==> src/rtl/pipeline_control_pkg.sv <==
`default_nettype none
// ============================================================================
// Module   : pipeline_control_pkg
// Purpose  : Shared constants for the pipeline-control load/store path:
//            arbiter state codes, LDST order encodings and direction codes.
// Revision : 1.0 - initial release
// ============================================================================
package pipeline_control_pkg;

    // Arbiter state codes (kept as plain constants for legacy compatibility)
    typedef logic [1:0] pl_arb_state_t;
    localparam logic [1:0] PL_ARB_IDLE  = 2'd0;
    localparam logic [1:0] PL_ARB_OWNED = 2'd1;
    localparam logic [1:0] PL_ARB_WAIT  = 2'd2;

    // Access size encodings on the ORDER field
    localparam logic [1:0] LDST_ORDER_BYTE = 2'b00;
    localparam logic [1:0] LDST_ORDER_HALF = 2'b01;
    localparam logic [1:0] LDST_ORDER_WORD = 2'b10;
    localparam logic [1:0] LDST_ORDER_NONE = 2'b11;

    // Direction encodings on the RW field
    localparam logic LDST_RW_READ  = 1'b0;
    localparam logic LDST_RW_WRITE = 1'b1;

endpackage
`default_nettype wire

==> src/rtl/pipeline_control_rr_pick.sv <==
`default_nettype none
// ============================================================================
// Module   : pipeline_control_rr_pick
// Purpose  : Combinational round-robin selector. Returns the first set
//            request bit found searching upward from last+1 with wrap.
// Revision : 1.0 - initial release
// ============================================================================
module pipeline_control_rr_pick #(
    parameter int REQ_N = 3,
    parameter int REQ_W = 2
) (
    input  logic [REQ_N-1:0] req,
    input  logic [REQ_W-1:0] last,
    output logic             valid,
    output logic [REQ_W-1:0] index
);

    int               cand;
    logic [REQ_W-1:0] cand_idx;

    // Walk candidates from the farthest to the nearest so the nearest set bit
    // after 'last' is the one that sticks.
    always_comb begin
        valid    = 1'b0;
        index    = '0;
        cand     = 0;
        cand_idx = '0;
        for (int i = REQ_N; i >= 1; i--) begin
            cand     = (int'(last) + i) % REQ_N;
            cand_idx = cand[REQ_W-1:0];
            if (req[cand_idx]) begin
                valid = 1'b1;
                index = cand_idx;
            end
        end
    end

endmodule
`default_nettype wire

==> src/rtl/pipeline_control_ldst_arbiter.sv <==
`default_nettype none
// ============================================================================
// Module   : pipeline_control_ldst_arbiter
// Purpose  : Shares the pipeline-control load/store port among REQ_N
//            sub-sequencers. Round-robin grant held for the owner's whole
//            USE window, one outstanding access, response routed to owner.
// Revision : 1.0 - initial release
// ============================================================================
module pipeline_control_ldst_arbiter
    import pipeline_control_pkg::*;
#(
    parameter int REQ_N = 3,
    parameter int REQ_W = 2
) (
    input  logic                iCLOCK,
    input  logic                inRESET,
    input  logic                iRESET_SYNC,
    input  logic [REQ_N-1:0]    iREQ_USE,
    input  logic [REQ_N-1:0]    iREQ_REQ,
    input  logic [2*REQ_N-1:0]  iREQ_ORDER,
    input  logic [REQ_N-1:0]    iREQ_RW,
    input  logic [32*REQ_N-1:0] iREQ_ADDR,
    input  logic [32*REQ_N-1:0] iREQ_DATA,
    output logic [REQ_N-1:0]    oREQ_BUSY,
    output logic [REQ_N-1:0]    oREQ_VALID,
    output logic [31:0]         oREQ_DATA,
    output logic [REQ_N-1:0]    oREQ_GRANT,
    output logic                oLDST_USE,
    output logic                oLDST_REQ,
    input  logic                iLDST_BUSY,
    output logic [1:0]          oLDST_ORDER,
    output logic                oLDST_RW,
    output logic [31:0]         oLDST_ADDR,
    output logic [31:0]         oLDST_DATA,
    input  logic                iLDST_REQ,
    input  logic [31:0]         iLDST_DATA
);

    pl_arb_state_t    state;
    logic [REQ_W-1:0] b_owner;
    logic [REQ_W-1:0] b_last;

    logic             pick_valid;
    logic [REQ_W-1:0] pick_index;
    logic             accept;

    logic [1:0]       order_arr [REQ_N];
    logic [31:0]      addr_arr  [REQ_N];
    logic [31:0]      data_arr  [REQ_N];

    // Split the flat per-requester buses into indexable arrays
    for (genvar g = 0; g < REQ_N; g++) begin : g_unpack
        assign order_arr[g] = iREQ_ORDER[2*g +: 2];
        assign addr_arr[g]  = iREQ_ADDR[32*g +: 32];
        assign data_arr[g]  = iREQ_DATA[32*g +: 32];
    end

    pipeline_control_rr_pick #(
        .REQ_N (REQ_N),
        .REQ_W (REQ_W)
    ) u_rr_pick (
        .req   (iREQ_USE),
        .last  (b_last),
        .valid (pick_valid),
        .index (pick_index)
    );

    assign accept = (state == PL_ARB_OWNED) && iREQ_REQ[b_owner] && !iLDST_BUSY;

    // Arbiter state, owner and round-robin pointer
    always_ff @(posedge iCLOCK or negedge inRESET) begin
        if (!inRESET) begin
            state   <= PL_ARB_IDLE;
            b_owner <= '0;
            b_last  <= REQ_W'(REQ_N - 1);
        end else if (iRESET_SYNC) begin
            state   <= PL_ARB_IDLE;
            b_owner <= '0;
            b_last  <= REQ_W'(REQ_N - 1);
        end else begin
            case (state)
                PL_ARB_IDLE: begin
                    if (pick_valid) begin
                        b_owner <= pick_index;
                        b_last  <= pick_index;
                        state   <= PL_ARB_OWNED;
                    end
                end
                PL_ARB_OWNED: begin
                    // An accepted access wins over a simultaneous USE drop;
                    // the window closes once its response returns.
                    if (accept)
                        state <= PL_ARB_WAIT;
                    else if (!iREQ_USE[b_owner])
                        state <= PL_ARB_IDLE;
                end
                PL_ARB_WAIT: begin
                    if (iLDST_REQ)
                        state <= iREQ_USE[b_owner] ? PL_ARB_OWNED : PL_ARB_IDLE;
                end
                default: state <= PL_ARB_IDLE;
            endcase
        end
    end

    // Owner muxing onto the downstream port and response routing
    always_comb begin
        oREQ_BUSY   = '1;
        oREQ_VALID  = '0;
        oREQ_DATA   = iLDST_DATA;
        oREQ_GRANT  = '0;
        oLDST_USE   = 1'b0;
        oLDST_REQ   = 1'b0;
        oLDST_ORDER = LDST_ORDER_BYTE;
        oLDST_RW    = LDST_RW_READ;
        oLDST_ADDR  = '0;
        oLDST_DATA  = '0;
        if (state == PL_ARB_OWNED || state == PL_ARB_WAIT) begin
            oREQ_GRANT  = REQ_N'(1) << b_owner;
            oLDST_USE   = 1'b1;
            oLDST_ORDER = order_arr[b_owner];
            oLDST_RW    = iREQ_RW[b_owner];
            oLDST_ADDR  = addr_arr[b_owner];
            oLDST_DATA  = data_arr[b_owner];
        end
        if (state == PL_ARB_OWNED) begin
            oLDST_REQ          = iREQ_REQ[b_owner];
            oREQ_BUSY[b_owner] = iLDST_BUSY;
        end
        if (state == PL_ARB_WAIT) begin
            oREQ_VALID[b_owner] = iLDST_REQ;
        end
    end

endmodule
`default_nettype wire
==> config.mk <==
export PLATFORM = asap7
export DESIGN_NAME = pipeline_control_ldst_arbiter
export DESIGN_NICKNAME = d
export VERILOG_FILES = /design/src/rtl/pipeline_control_pkg.sv /design/src/rtl/pipeline_control_rr_pick.sv /design/src/rtl/pipeline_control_ldst_arbiter.sv
export SDC_FILE = /design/constraint.sdc
export NUM_CORES = 1
export LEC_CHECK = 0
export BUFFER_PORTS_ARGS = -buffer_cell BUFx2_ASAP7_75t_R
export CORE_MARGIN = 1
export CORE_UTILIZATION = 25
export CORNER = BC
export DETAILED_ROUTE_END_ITERATION = 10
export PLACE_DENSITY = 0.7
export SLEW_MARGIN = 30
export SYNTH_ARGS = -nofsm -noshare
export SYNTH_HDL_FRONTEND = slang
export SYNTH_SLANG_ARGS = --single-unit
==> constraint.sdc <==
# times in ps, capacitances in fF
create_clock -name iCLOCK -period 300 [get_ports iCLOCK]
set_clock_uncertainty 5 [all_clocks]
set_input_delay 60 -clock iCLOCK [delete_from_list [all_inputs] [get_ports iCLOCK]]
set_output_delay 60 -clock iCLOCK [all_outputs]
set_load 1 [all_outputs]
==> impl_metrics.csv, run 1 <==
group,metric,value,unit
cts,clk_pin_slew,8,ps
timing,hold_viol,0,
logic_synthesis,async_flop_share,1.00,
timing,period_needed,293,ps
grt,grt_pass1_wl,2120,um
logic_synthesis,synth_cell_types,27,
logic_synthesis,ys_ff_latch,5,
logic_synthesis,synth-main-ff-cell,"DFFASRHQNx1",
cts,htree_levels,1,
logic_synthesis,syn_area,32.5,um2
cts,cts_buffers,3,
cts,cts_tree,"built",
timing,rsz0062_at_grt,"false",
worst_setup_path,cp-start-kind,"flop",
detailed_routing,vias,4272,
grt,overflow,0,
placed_design,place_congestion,0.589,
cells_and_area,nets,803,
logic_synthesis,ys_seq_area_frac,0.0583,
cts,clockBufferDepth,2,
power_and_ir_drop,power.switching,174,uW
floorplan,die_area,180,um2
worst_setup_path,cp_max_fo,36,
grt,track_usage,0.0896,
floorplan,row_count,41,
power_and_ir_drop,p_leak,0.0327,uW
floorplan,core_region_area,126,um2
detailed_routing,drt-total-wl,1400,um
cts,clock_latency,33,ps
power_and_ir_drop,p_sw_frac,0.369,
detailed_routing,dr.pass1.iters,4,
placed_design,place_hpwl,1220,um
flow_run,maxCapViolations,0,
detailed_routing,drcViolationCount,0,
power_and_ir_drop,power_frac_clock,0.080,
power_and_ir_drop,pwr-share-comb,0.861,
cells_and_area,diodes,0,
power_and_ir_drop,power_density,8960,nW/um2
cts,ctsRootBufferMaster,"BUFx4",
timing,slew_violations,0,
power_and_ir_drop,internal_power,298,uW
cells_and_area,drive_gt1_frac,0.760,
power_and_ir_drop,power_frac_seq,0.058,
detailed_routing,drt_iter0_drc,75,
timing,finalCritPeriodShare,0.978,
timing,whs,17.2,ps
detailed_routing,routed_via_density,6.68,
worst_setup_path,critPathKind,"reg2out",
worst_setup_path,cp-end-kind,"primary output",
run_status,status,"finished clean",
placed_design,io_buffers,289,
logic_synthesis,avgSynthCellArea,0.104,um2
worst_setup_path,cp.required,235,ps
cells_and_area,syn_to_final_growth,62.3,%
cts,clock-sinks,5,
cells_and_area,fillers,657,
timing,fmax,3.41,GHz
timing,final.setup.tns,0,ps
detailed_routing,ant_nets,0,
power_and_ir_drop,ir_drop,2440,uV
logic_synthesis,synth_cells,313,
floorplan,ios,354,
detailed_routing,wl_per_cell,2.19,um
worst_setup_path,cp.arrival,228,ps
floorplan,die_h,13.4,um
floorplan,start_util,0.259,
floorplan,die_w,13.4,um
grt,grt_pass1_vias,4318,
timing,worstMarginPinSlew,86.9,ps
timing,slew_headroom,0.728,
timing,setup_viol,0,
worst_hold_path,hold_class,"in2async",
cts,cts_hold_buffers,0,
logic_synthesis,ys_warn_count,1,
grt,grt_max_degree,46,
## cell families after synthesis
logic type      share of synthesized area
xor+xnor                          0.00538
buf+inv                             0.163
other cells                       0.00135
flops                              0.0583
simple gates                        0.294
compound gates                      0.477
## cells in the mapped netlist, types with 2 or more instances
master	count	area (um2)
NOR2x1	2	0.175
DFFASRHQNx1	5	1.90
OA211x2	2	0.233
AOI21x1	2	0.233
AO222x2	24	4.20
BUFx3	4	0.350
AO21x1	46	4.02
BUFx6f	2	0.292
BUFx4f	2	0.233
AO22x1	46	6.04
OR3x1	8	0.700
INVx1	8	0.350
AND3x1	5	0.437
OA21x2	2	0.204
BUFx2	56	4.08
AND2x2	88	7.70
## power groups by stage
stage	registers, uW	logic, uW	clock network, uW
after detailed placement	28.4	407	0
after CTS	28.2	408	38.4
after global placement	28.3	403	0
final	27.6	407	37.9
after floorplan	27.4	271	0
after global routing	27.8	426	40.3
## worst paths after layout
path	to	depth (start not counted)	slack, ps	from
worst max-delay path	oLDST_ADDR[9]	6	7	b_owner[1]$_DFFE_PN0P_
worst min-delay path	state[0]$_DFFE_PN0P_	1	17	inRESET
worst max register to register	state[0]$_DFFE_PN0P_	6	92	b_owner[1]$_DFFE_PN0P_
worst min register to register	b_last[1]$_DFFE_PN1P_	2	52	b_last[1]$_DFFE_PN1P_
max in group asynchronous	b_last[1]$_DFFE_PN1P_	1	256	inRESET
min in group iCLOCK	state[1]$_DFFE_PN0P_	2	35	iRESET_SYNC
## final cells by class
cell class / instances / area, um2 / share of cell area
Multi-Input combinational cell: 235 / 25.3 / 0.480
Timing Repair Buffer: 301 / 22.2 / 0.421
Tap cell: 82 / 2.39 / 0.0453
Sequential cell: 5 / 1.90 / 0.0359
Clock buffer: 4 / 0.379 / 0.00719
Inverter: 8 / 0.350 / 0.00664
Tie cell: 5 / 0.219 / 0.00415
## metrics by stage
step | instances | power, uW | utilization | setup WS (ps) | cell area, um2
final | 640 | 472 | 0.420 | 6.64 | 52.7
after global routing | 640 | 494 | 0.420 | 3.78 | 52.7
after CTS | 637 | 474 | 0.418 | 0.636 | 52.5
after detailed placement | 633 | 435 | 0.414 | 36.1 | 52.0
after global placement | 633 | 431 | 0.414 | 38.1 | 52.0
after floorplan | 317 | 298 | - | 65.9 | 32.7
## worst max-delay path: stages, from the launching register on
cell         delay (ps)
DFFASRHQNx1          51
BUFx3                31
AND2x2               31
AO21x1               16
AO22x1               18
AND2x2               14
BUFx2                14
## state kept, by name, indices dropped and copies added (netlist names)
register / cells
b_owner: 2
b_last: 1
state: 2
## what timing repair did
item | CTS | global route
hold endpoints to repair | 0 | 0
endpoints found under the setup margin | 1 | 48
setup buffers | 0 | 3
resized for setup | 1 | 1
## metal layers
layer	routed length [um]	GRT usage
M4	212	0.0519
M2	411	0.165
M7	0	0
M6	14	0.00947
M3	570	0.162
M5	196	0.0615
## layout by cell type, fill, tap and decap left out, drive strengths merged
cell type  instances
TIEHI              5
AO21              46
XOR2               1
OA21               2
AOI21              2
OA211              2
NOR2               2
AND3               6
OR2                1
AND2              88
NAND2              1
DFFASRHQN          5
AND5               1
AO32               1
OR3                8
BUF              305
AOI211             1
AO221              1
OAI22              1
AO222             24
AO22              46
INV                8
NOR3               1
Power figures use the tool's default switching activity.
==> run 2, diff against run 1 <==
- GPL_TIMING_DRIVEN: unset -> 0
- PLACE_DENSITY: 0.7 -> 0.69
- SYNTH_HIERARCHICAL: unset -> 1
- SYNTH_MINIMUM_KEEP_SIZE: unset -> 0
==> impl_metrics.csv, run 2 <==
group,metric,value,unit
placed_design,io_buffers,321,
cts,ctsRootBufferMaster,"BUFx4",
floorplan,row_count,42,
power_and_ir_drop,p_leak,0.0376,uW
cells_and_area,diodes,0,
logic_synthesis,synth_cell_types,21,
logic_synthesis,avgSynthCellArea,0.105,um2
floorplan,die_h,13.5,um
power_and_ir_drop,p_sw_frac,0.360,
placed_design,placed_cells,721,
run_status,status,"finished clean",
logic_synthesis,synth-main-ff-cell,"DFFASRHQNx1",
worst_setup_path,reg2reg_depth,6,
cells_and_area,stdcell_count,725,
detailed_routing,drt-total-wl,1600,um
cts,cts_tree,"built",
grt,overflow,0,
worst_setup_path,cp-start-kind,"flop",
floorplan,core_region_area,129,um2
worst_setup_path,cp-end-kind,"primary output",
timing,final.setup.tns,0,ps
cts,post-cts-setup-buffer-count,0,
cells_and_area,fillers,688,
grt,track_usage,0.0990,
power_and_ir_drop,power_frac_clock,0.082,
timing,worstMarginPinSlew,56.6,ps
logic_synthesis,synth_common_cells,"85 x AND2x2, 54 x BUFx2, 44 x AO21x1",
power_and_ir_drop,internal_power,301,uW
worst_setup_path,cp.required,235,ps
cells_and_area,nets,886,
cells_and_area,syn_to_final_growth,80.6,%
cells_and_area,layout_common_cells,"375 x BUFx2, 85 x AND2x2, 44 x AO21x1",
worst_setup_path,cp_max_fo,10,
floorplan,ios,354,
worst_setup_path,critPathKind,"reg2out",
logic_synthesis,synth.area.top_cells,"AND2x2 23%, AO22x1 16%, AO222x2 14%, BUFx2 12%, AO21x1 12%",
placed_design,place_congestion,0.641,
timing,rsz0062_at_grt,"false",
grt,grt_max_degree,11,
logic_synthesis,ys_seq_area_frac,0.0578,
detailed_routing,drcViolationCount,0,
worst_hold_path,hold_class,"in2async",
timing,setup_viol,0,
cts,htree_levels,1,
floorplan,die_w,13.5,um
floorplan,die_area,181,um2
timing,finalCritPeriodShare,0.968,
timing,fmax,3.44,GHz
logic_synthesis,netlist.area_leader.share,0.227,
logic_synthesis,synth_cells,312,
cells_and_area,layout_commonest_cell,"BUFx2",
detailed_routing,wl_per_cell,2.20,um
power_and_ir_drop,power.switching,169,uW
timing,slew_violations,0,
logic_synthesis,yosys.area.top_type,"AND2x2",
timing,hold_viol,0,
grt,grt_pass1_vias,4720,
power_and_ir_drop,power_density,7960,nW/um2
logic_synthesis,ys_warn_count,33,
cts,clock-sinks,5,
timing,slew_headroom,0.823,
cts,cts_resized,0,
logic_synthesis,syn_area,32.8,um2
cts,cts_buffers,3,
placed_design,place_hpwl,1410,um
power_and_ir_drop,pwr-share-comb,0.866,
power_and_ir_drop,power_frac_seq,0.053,
cts,cts_hold_buffers,0,
logic_synthesis,yosysMostFrequentCell,"AND2x2",
power_and_ir_drop,ir_drop,1720,uV
cts,clockBufferDepth,2,
logic_synthesis,ys_ff_latch,5,
cells_and_area,drive_gt1_frac,0.799,
grt,grt_pass1_wl,2320,um
timing,period_needed,290,ps
logic_synthesis,async_flop_share,1.00,
worst_setup_path,cp.arrival,225,ps
cells_and_area,reg_top3,"b_owner: 2 flops, state: 2 flops, b_last: 1 flops",
detailed_routing,routed_via_density,6.50,
detailed_routing,vias,4710,
cts,clock_latency,34,ps
detailed_routing,dr.pass1.iters,2,
power_and_ir_drop,total_power,471,uW
floorplan,start_util,0.254,
cts,clk_pin_slew,9,ps
detailed_routing,drt_iter0_drc,90,
flow_run,maxCapViolations,0,
detailed_routing,ant_nets,0,
run 2: cell types whose count changed after synthesis, moves of 3 or more:
cell     delta
AND3x1      +4
OA21x2      +3
BUFx3       -4
AO22x1      -6
OR3x1       -6
NAND2x1     +5
AND2x2      -3
OR4x1       +4
BUFx6f      +5
AO222x2     +3
run 2: cell type report:
class                           instances  area, um2  area share
Clock buffer                            4      0.379     0.00640
Tie cell                                5      0.219     0.00369
Sequential cell                         5       1.90      0.0320
Tap cell                               84       2.45      0.0414
Timing Repair Buffer                  321       23.4       0.395
Inverter                                8      0.350     0.00591
Multi-Input combinational cell        234       25.0       0.423
Buffer                                 64       5.47      0.0924
run 2: power by group through the flow:
stage | sequential [uW] | clock [uW] | combinational [uW]
after global placement | 25.1 | 0 | 405
after global routing | 25.0 | 39.2 | 425
final | 24.8 | 38.4 | 408
after CTS | 24.9 | 38.3 | 410
after floorplan | 24.7 | 0 | 246
after detailed placement | 25.2 | 0 | 408
run 2: per-stage QoR:
stage | hold slack, ps | worst slack [ps] | instance area, um2 | utilization
2_1_floorplan | 29.2 | 74.0 | 33.0 | -
3_3_place_gp | 47.3 | 44.6 | 58.8 | 0.455
3_5_place_dp | 47.6 | 43.0 | 58.8 | 0.455
4_1_cts | 16.8 | 6.29 | 59.2 | 0.458
5_1_grt | 16.8 | 3.17 | 59.2 | 0.458
6_report | 16.3 | 9.67 | 59.2 | 0.458
run 2: cell families after synthesis:
| logic type | after synthesis | share of synthesized area |
|---|---|---|
| compound gates | 123 | 0.462 |
| simple gates | 110 | 0.297 |
| buf+inv | 72 | 0.177 |
| flops | 5 | 0.0578 |
| xor+xnor | 1 | 0.00489 |
| other cells | 1 | 0.00133 |
run 2: path summary, 6_finish.rpt:
kind,to,startpoint,slack [ps]
max,oLDST_DATA[10],b_owner[1]$_DFFE_PN0P_,10
min,b_owner[1]$_DFFE_PN0P_,inRESET,16
max reg2reg,state[0]$_DFFE_PN0P_,b_owner[1]$_DFFE_PN0P_,113
min reg2reg,b_last[1]$_DFFE_PN1P_,b_last[1]$_DFFE_PN1P_,48
max in group asynchronous,b_last[1]$_DFFE_PN1P_,inRESET,257
min in group iCLOCK,state[1]$_DFFE_PN0P_,iRESET_SYNC,30
run 2: layer usage:
layer  vias to the layer above  routed length (um)  track usage
M1                        1783                   -            -
M2                        2184                 523        0.206
M3                         520                 582        0.158
M4                         223                 267       0.0588
M5                           0                 222       0.0731
M6                           0                   0            0
M7                           -                   0            0
run 2: critical path, cell delays in order (launching register included):
cell	delay (ps)
DFFASRHQNx1	53
INVx1	32
AND3x1	22
BUFx6f	16
BUFx4f	18
AO222x2	31
BUFx2	15
==> run 3, diff against run 2 <==
- PLACE_DENSITY: 0.69 -> 0.7
- SYNTH_HIERARCHICAL: 1 -> unset
- SYNTH_MINIMUM_KEEP_SIZE: 0 -> unset
==> impl_metrics.csv, run 3 (synthesis gave the netlist of run 1 again) <==
group,metric,value,unit
power_and_ir_drop,power_frac_clock,0.075,
power_and_ir_drop,ir_drop,2290,uV
cells_and_area,syn_to_final_growth,81.4,%
cells_and_area,diodes,0,
grt,track_usage,0.100,
cts,clockBufferDepth,2,
detailed_routing,drcViolationCount,0,
run_status,status,"finished clean",
floorplan,start_util,0.259,
detailed_routing,vias,4706,
worst_hold_path,hold_class,"in2async",
detailed_routing,ant_nets,0,
timing,setup_viol,0,
worst_setup_path,r2r_end,"state[0]$_DFFE_PN0P_",
cells_and_area,layout_common_cells,"377 x BUFx2, 88 x AND2x2, 46 x AO21x1, 46 x AO22x1, 24 x AO222x2",
worst_setup_path,cp-start-kind,"flop",
cts,cts_buffers,3,
power_and_ir_drop,power.switching,187,uW
grt,grt_max_degree,11,
power_and_ir_drop,power_density,8690,nW/um2
timing,period_needed,291,ps
timing,fmax,3.44,GHz
cts,cts_tree,"built",
placed_design,io_buffers,321,
cells_and_area,layout_commonest_cell,"BUFx2",
grt,overflow,0,
timing,slew_violations,0,
placed_design,place_hpwl,1410,um
worst_setup_path,cp_max_fo,10,
timing,finalCritPeriodShare,0.969,
detailed_routing,drt_iter0_drc,60,
floorplan,row_count,41,
power_and_ir_drop,p_leak,0.0365,uW
detailed_routing,routed_via_density,6.49,
power_and_ir_drop,p_sw_frac,0.366,
floorplan,die_h,13.4,um
worst_setup_path,cp.arrival,226,ps
timing,hold_viol,0,
detailed_routing,wl_per_cell,2.18,um
timing,worstMarginPinSlew,43.1,ps
cts,ctsRootBufferMaster,"BUFx4",
floorplan,die_area,180,um2
worst_setup_path,reg2reg_from,"b_owner[0]$_DFFE_PN0P_",
cts,clock_latency,33,ps
worst_setup_path,reg2reg_depth,5,
floorplan,ios,354,
timing,whs,16.9,ps
worst_setup_path,r2r_slack,101,ps
cts,clock-sinks,5,
timing,final.setup.tns,0,ps
cts,htree_levels,1,
detailed_routing,dr.pass1.iters,2,
flow_run,maxCapViolations,0,
timing,rsz0062_at_grt,"false",
worst_setup_path,cp-end-kind,"primary output",
cts,clk_pin_slew,8,ps
power_and_ir_drop,pwr-share-comb,0.873,
cells_and_area,reg_top3,"b_owner: 2 flops, state: 2 flops, b_last: 1 flops",
worst_setup_path,cp.required,235,ps
timing,slew_headroom,0.865,
placed_design,place_congestion,0.576,
detailed_routing,drt-total-wl,1580,um
worst_setup_path,critPathKind,"reg2out",
cells_and_area,nets,888,
cts,cts_hold_buffers,0,
grt,grt_pass1_wl,2350,um
cells_and_area,drive_gt1_frac,0.790,
power_and_ir_drop,internal_power,325,uW
power_and_ir_drop,power_frac_seq,0.053,
floorplan,core_region_area,126,um2
grt,grt_pass1_vias,4622,
floorplan,die_w,13.4,um
run 3: timing repair:
| item | 4_1_cts | 5_1_grt |
|---|---|---|
| resized for setup | 0 | 1 |
| hold endpoints to repair | 0 | 0 |
| setup buffers | 0 | 1 |
| endpoints found under the setup margin | 0 | 28 |
run 3: metal layers:
| layer | track usage | vias to the layer above | wire length (um) |
|---|---|---|---|
| M1 | - | 1789 | - |
| M2 | 0.194 | 2193 | 486 |
| M3 | 0.189 | 499 | 667 |
| M4 | 0.0524 | 225 | 230 |
| M5 | 0.0599 | 0 | 197 |
| M6 | 0 | 0 | 0 |
| M7 | 0 | - | 0 |
run 3: area by class of cell:
type	count	area, um2
Tap cell	82	2.39
Inverter	8	0.350
Sequential cell	5	1.90
Timing Repair Buffer	322	23.5
Multi-Input combinational cell	235	25.3
Clock buffer	4	0.379
Tie cell	5	0.219
Fill cell	702	66.6
Buffer	64	4.97
run 3: how the worst max path moves through the flow:
| stage | start | endpoint | slack [ps] | cells after the start |
|---|---|---|---|---|
| detailed placement | state[0]$_DFFE_PN0P_ | oLDST_DATA[22] | 40 | 6 |
| finish | b_owner[1]$_DFFE_PN0P_ | oLDST_ADDR[4] | 9 | 6 |
| global route | b_owner[0]$_DFFE_PN0P_ | oLDST_ADDR[20] | 2 | 6 |
| CTS | state[0]$_DFFE_PN0P_ | oLDST_ADDR[4] | 5 | 6 |
| floorplan | state[0]$_DFFE_PN0P_ | oLDST_ADDR[0] | 66 | 5 |
| global placement | b_owner[1]$_DFFE_PN0P_ | oLDST_ADDR[26] | 42 | 7 |
run 3: power groups by stage:
stage               combinational, uW  clock [uW]  sequential (uW)
detailed placement                447           0             28.1
global placement                  443           0             28.1
finish                            447        38.2             27.0
floorplan                         271           0             27.4
global route                      468        40.2             27.2
CTS                               448        38.6             27.8
run 3: critical path, stage by stage, from the launching register on:
cell	delay (ps)
DFFASRHQNx1	53
BUFx3	27
AND2x2	20
AND2x2	22
BUFx3	22
AO222x2	31
BUFx2	15
run 3: stage by stage:
step / worst slack [ps] / power, uW / std cells / util / instance area, um2
after CTS: 4.50 / 514 / 724 / 0.469 / 58.8
final: 9.40 / 512 / 725 / 0.470 / 58.9
after global placement: 41.7 / 471 / 720 / 0.466 / 58.5
after floorplan: 65.9 / 298 / 317 / - / 32.7
after global routing: 2.46 / 536 / 725 / 0.470 / 58.9
after detailed placement: 40.3 / 475 / 720 / 0.466 / 58.5
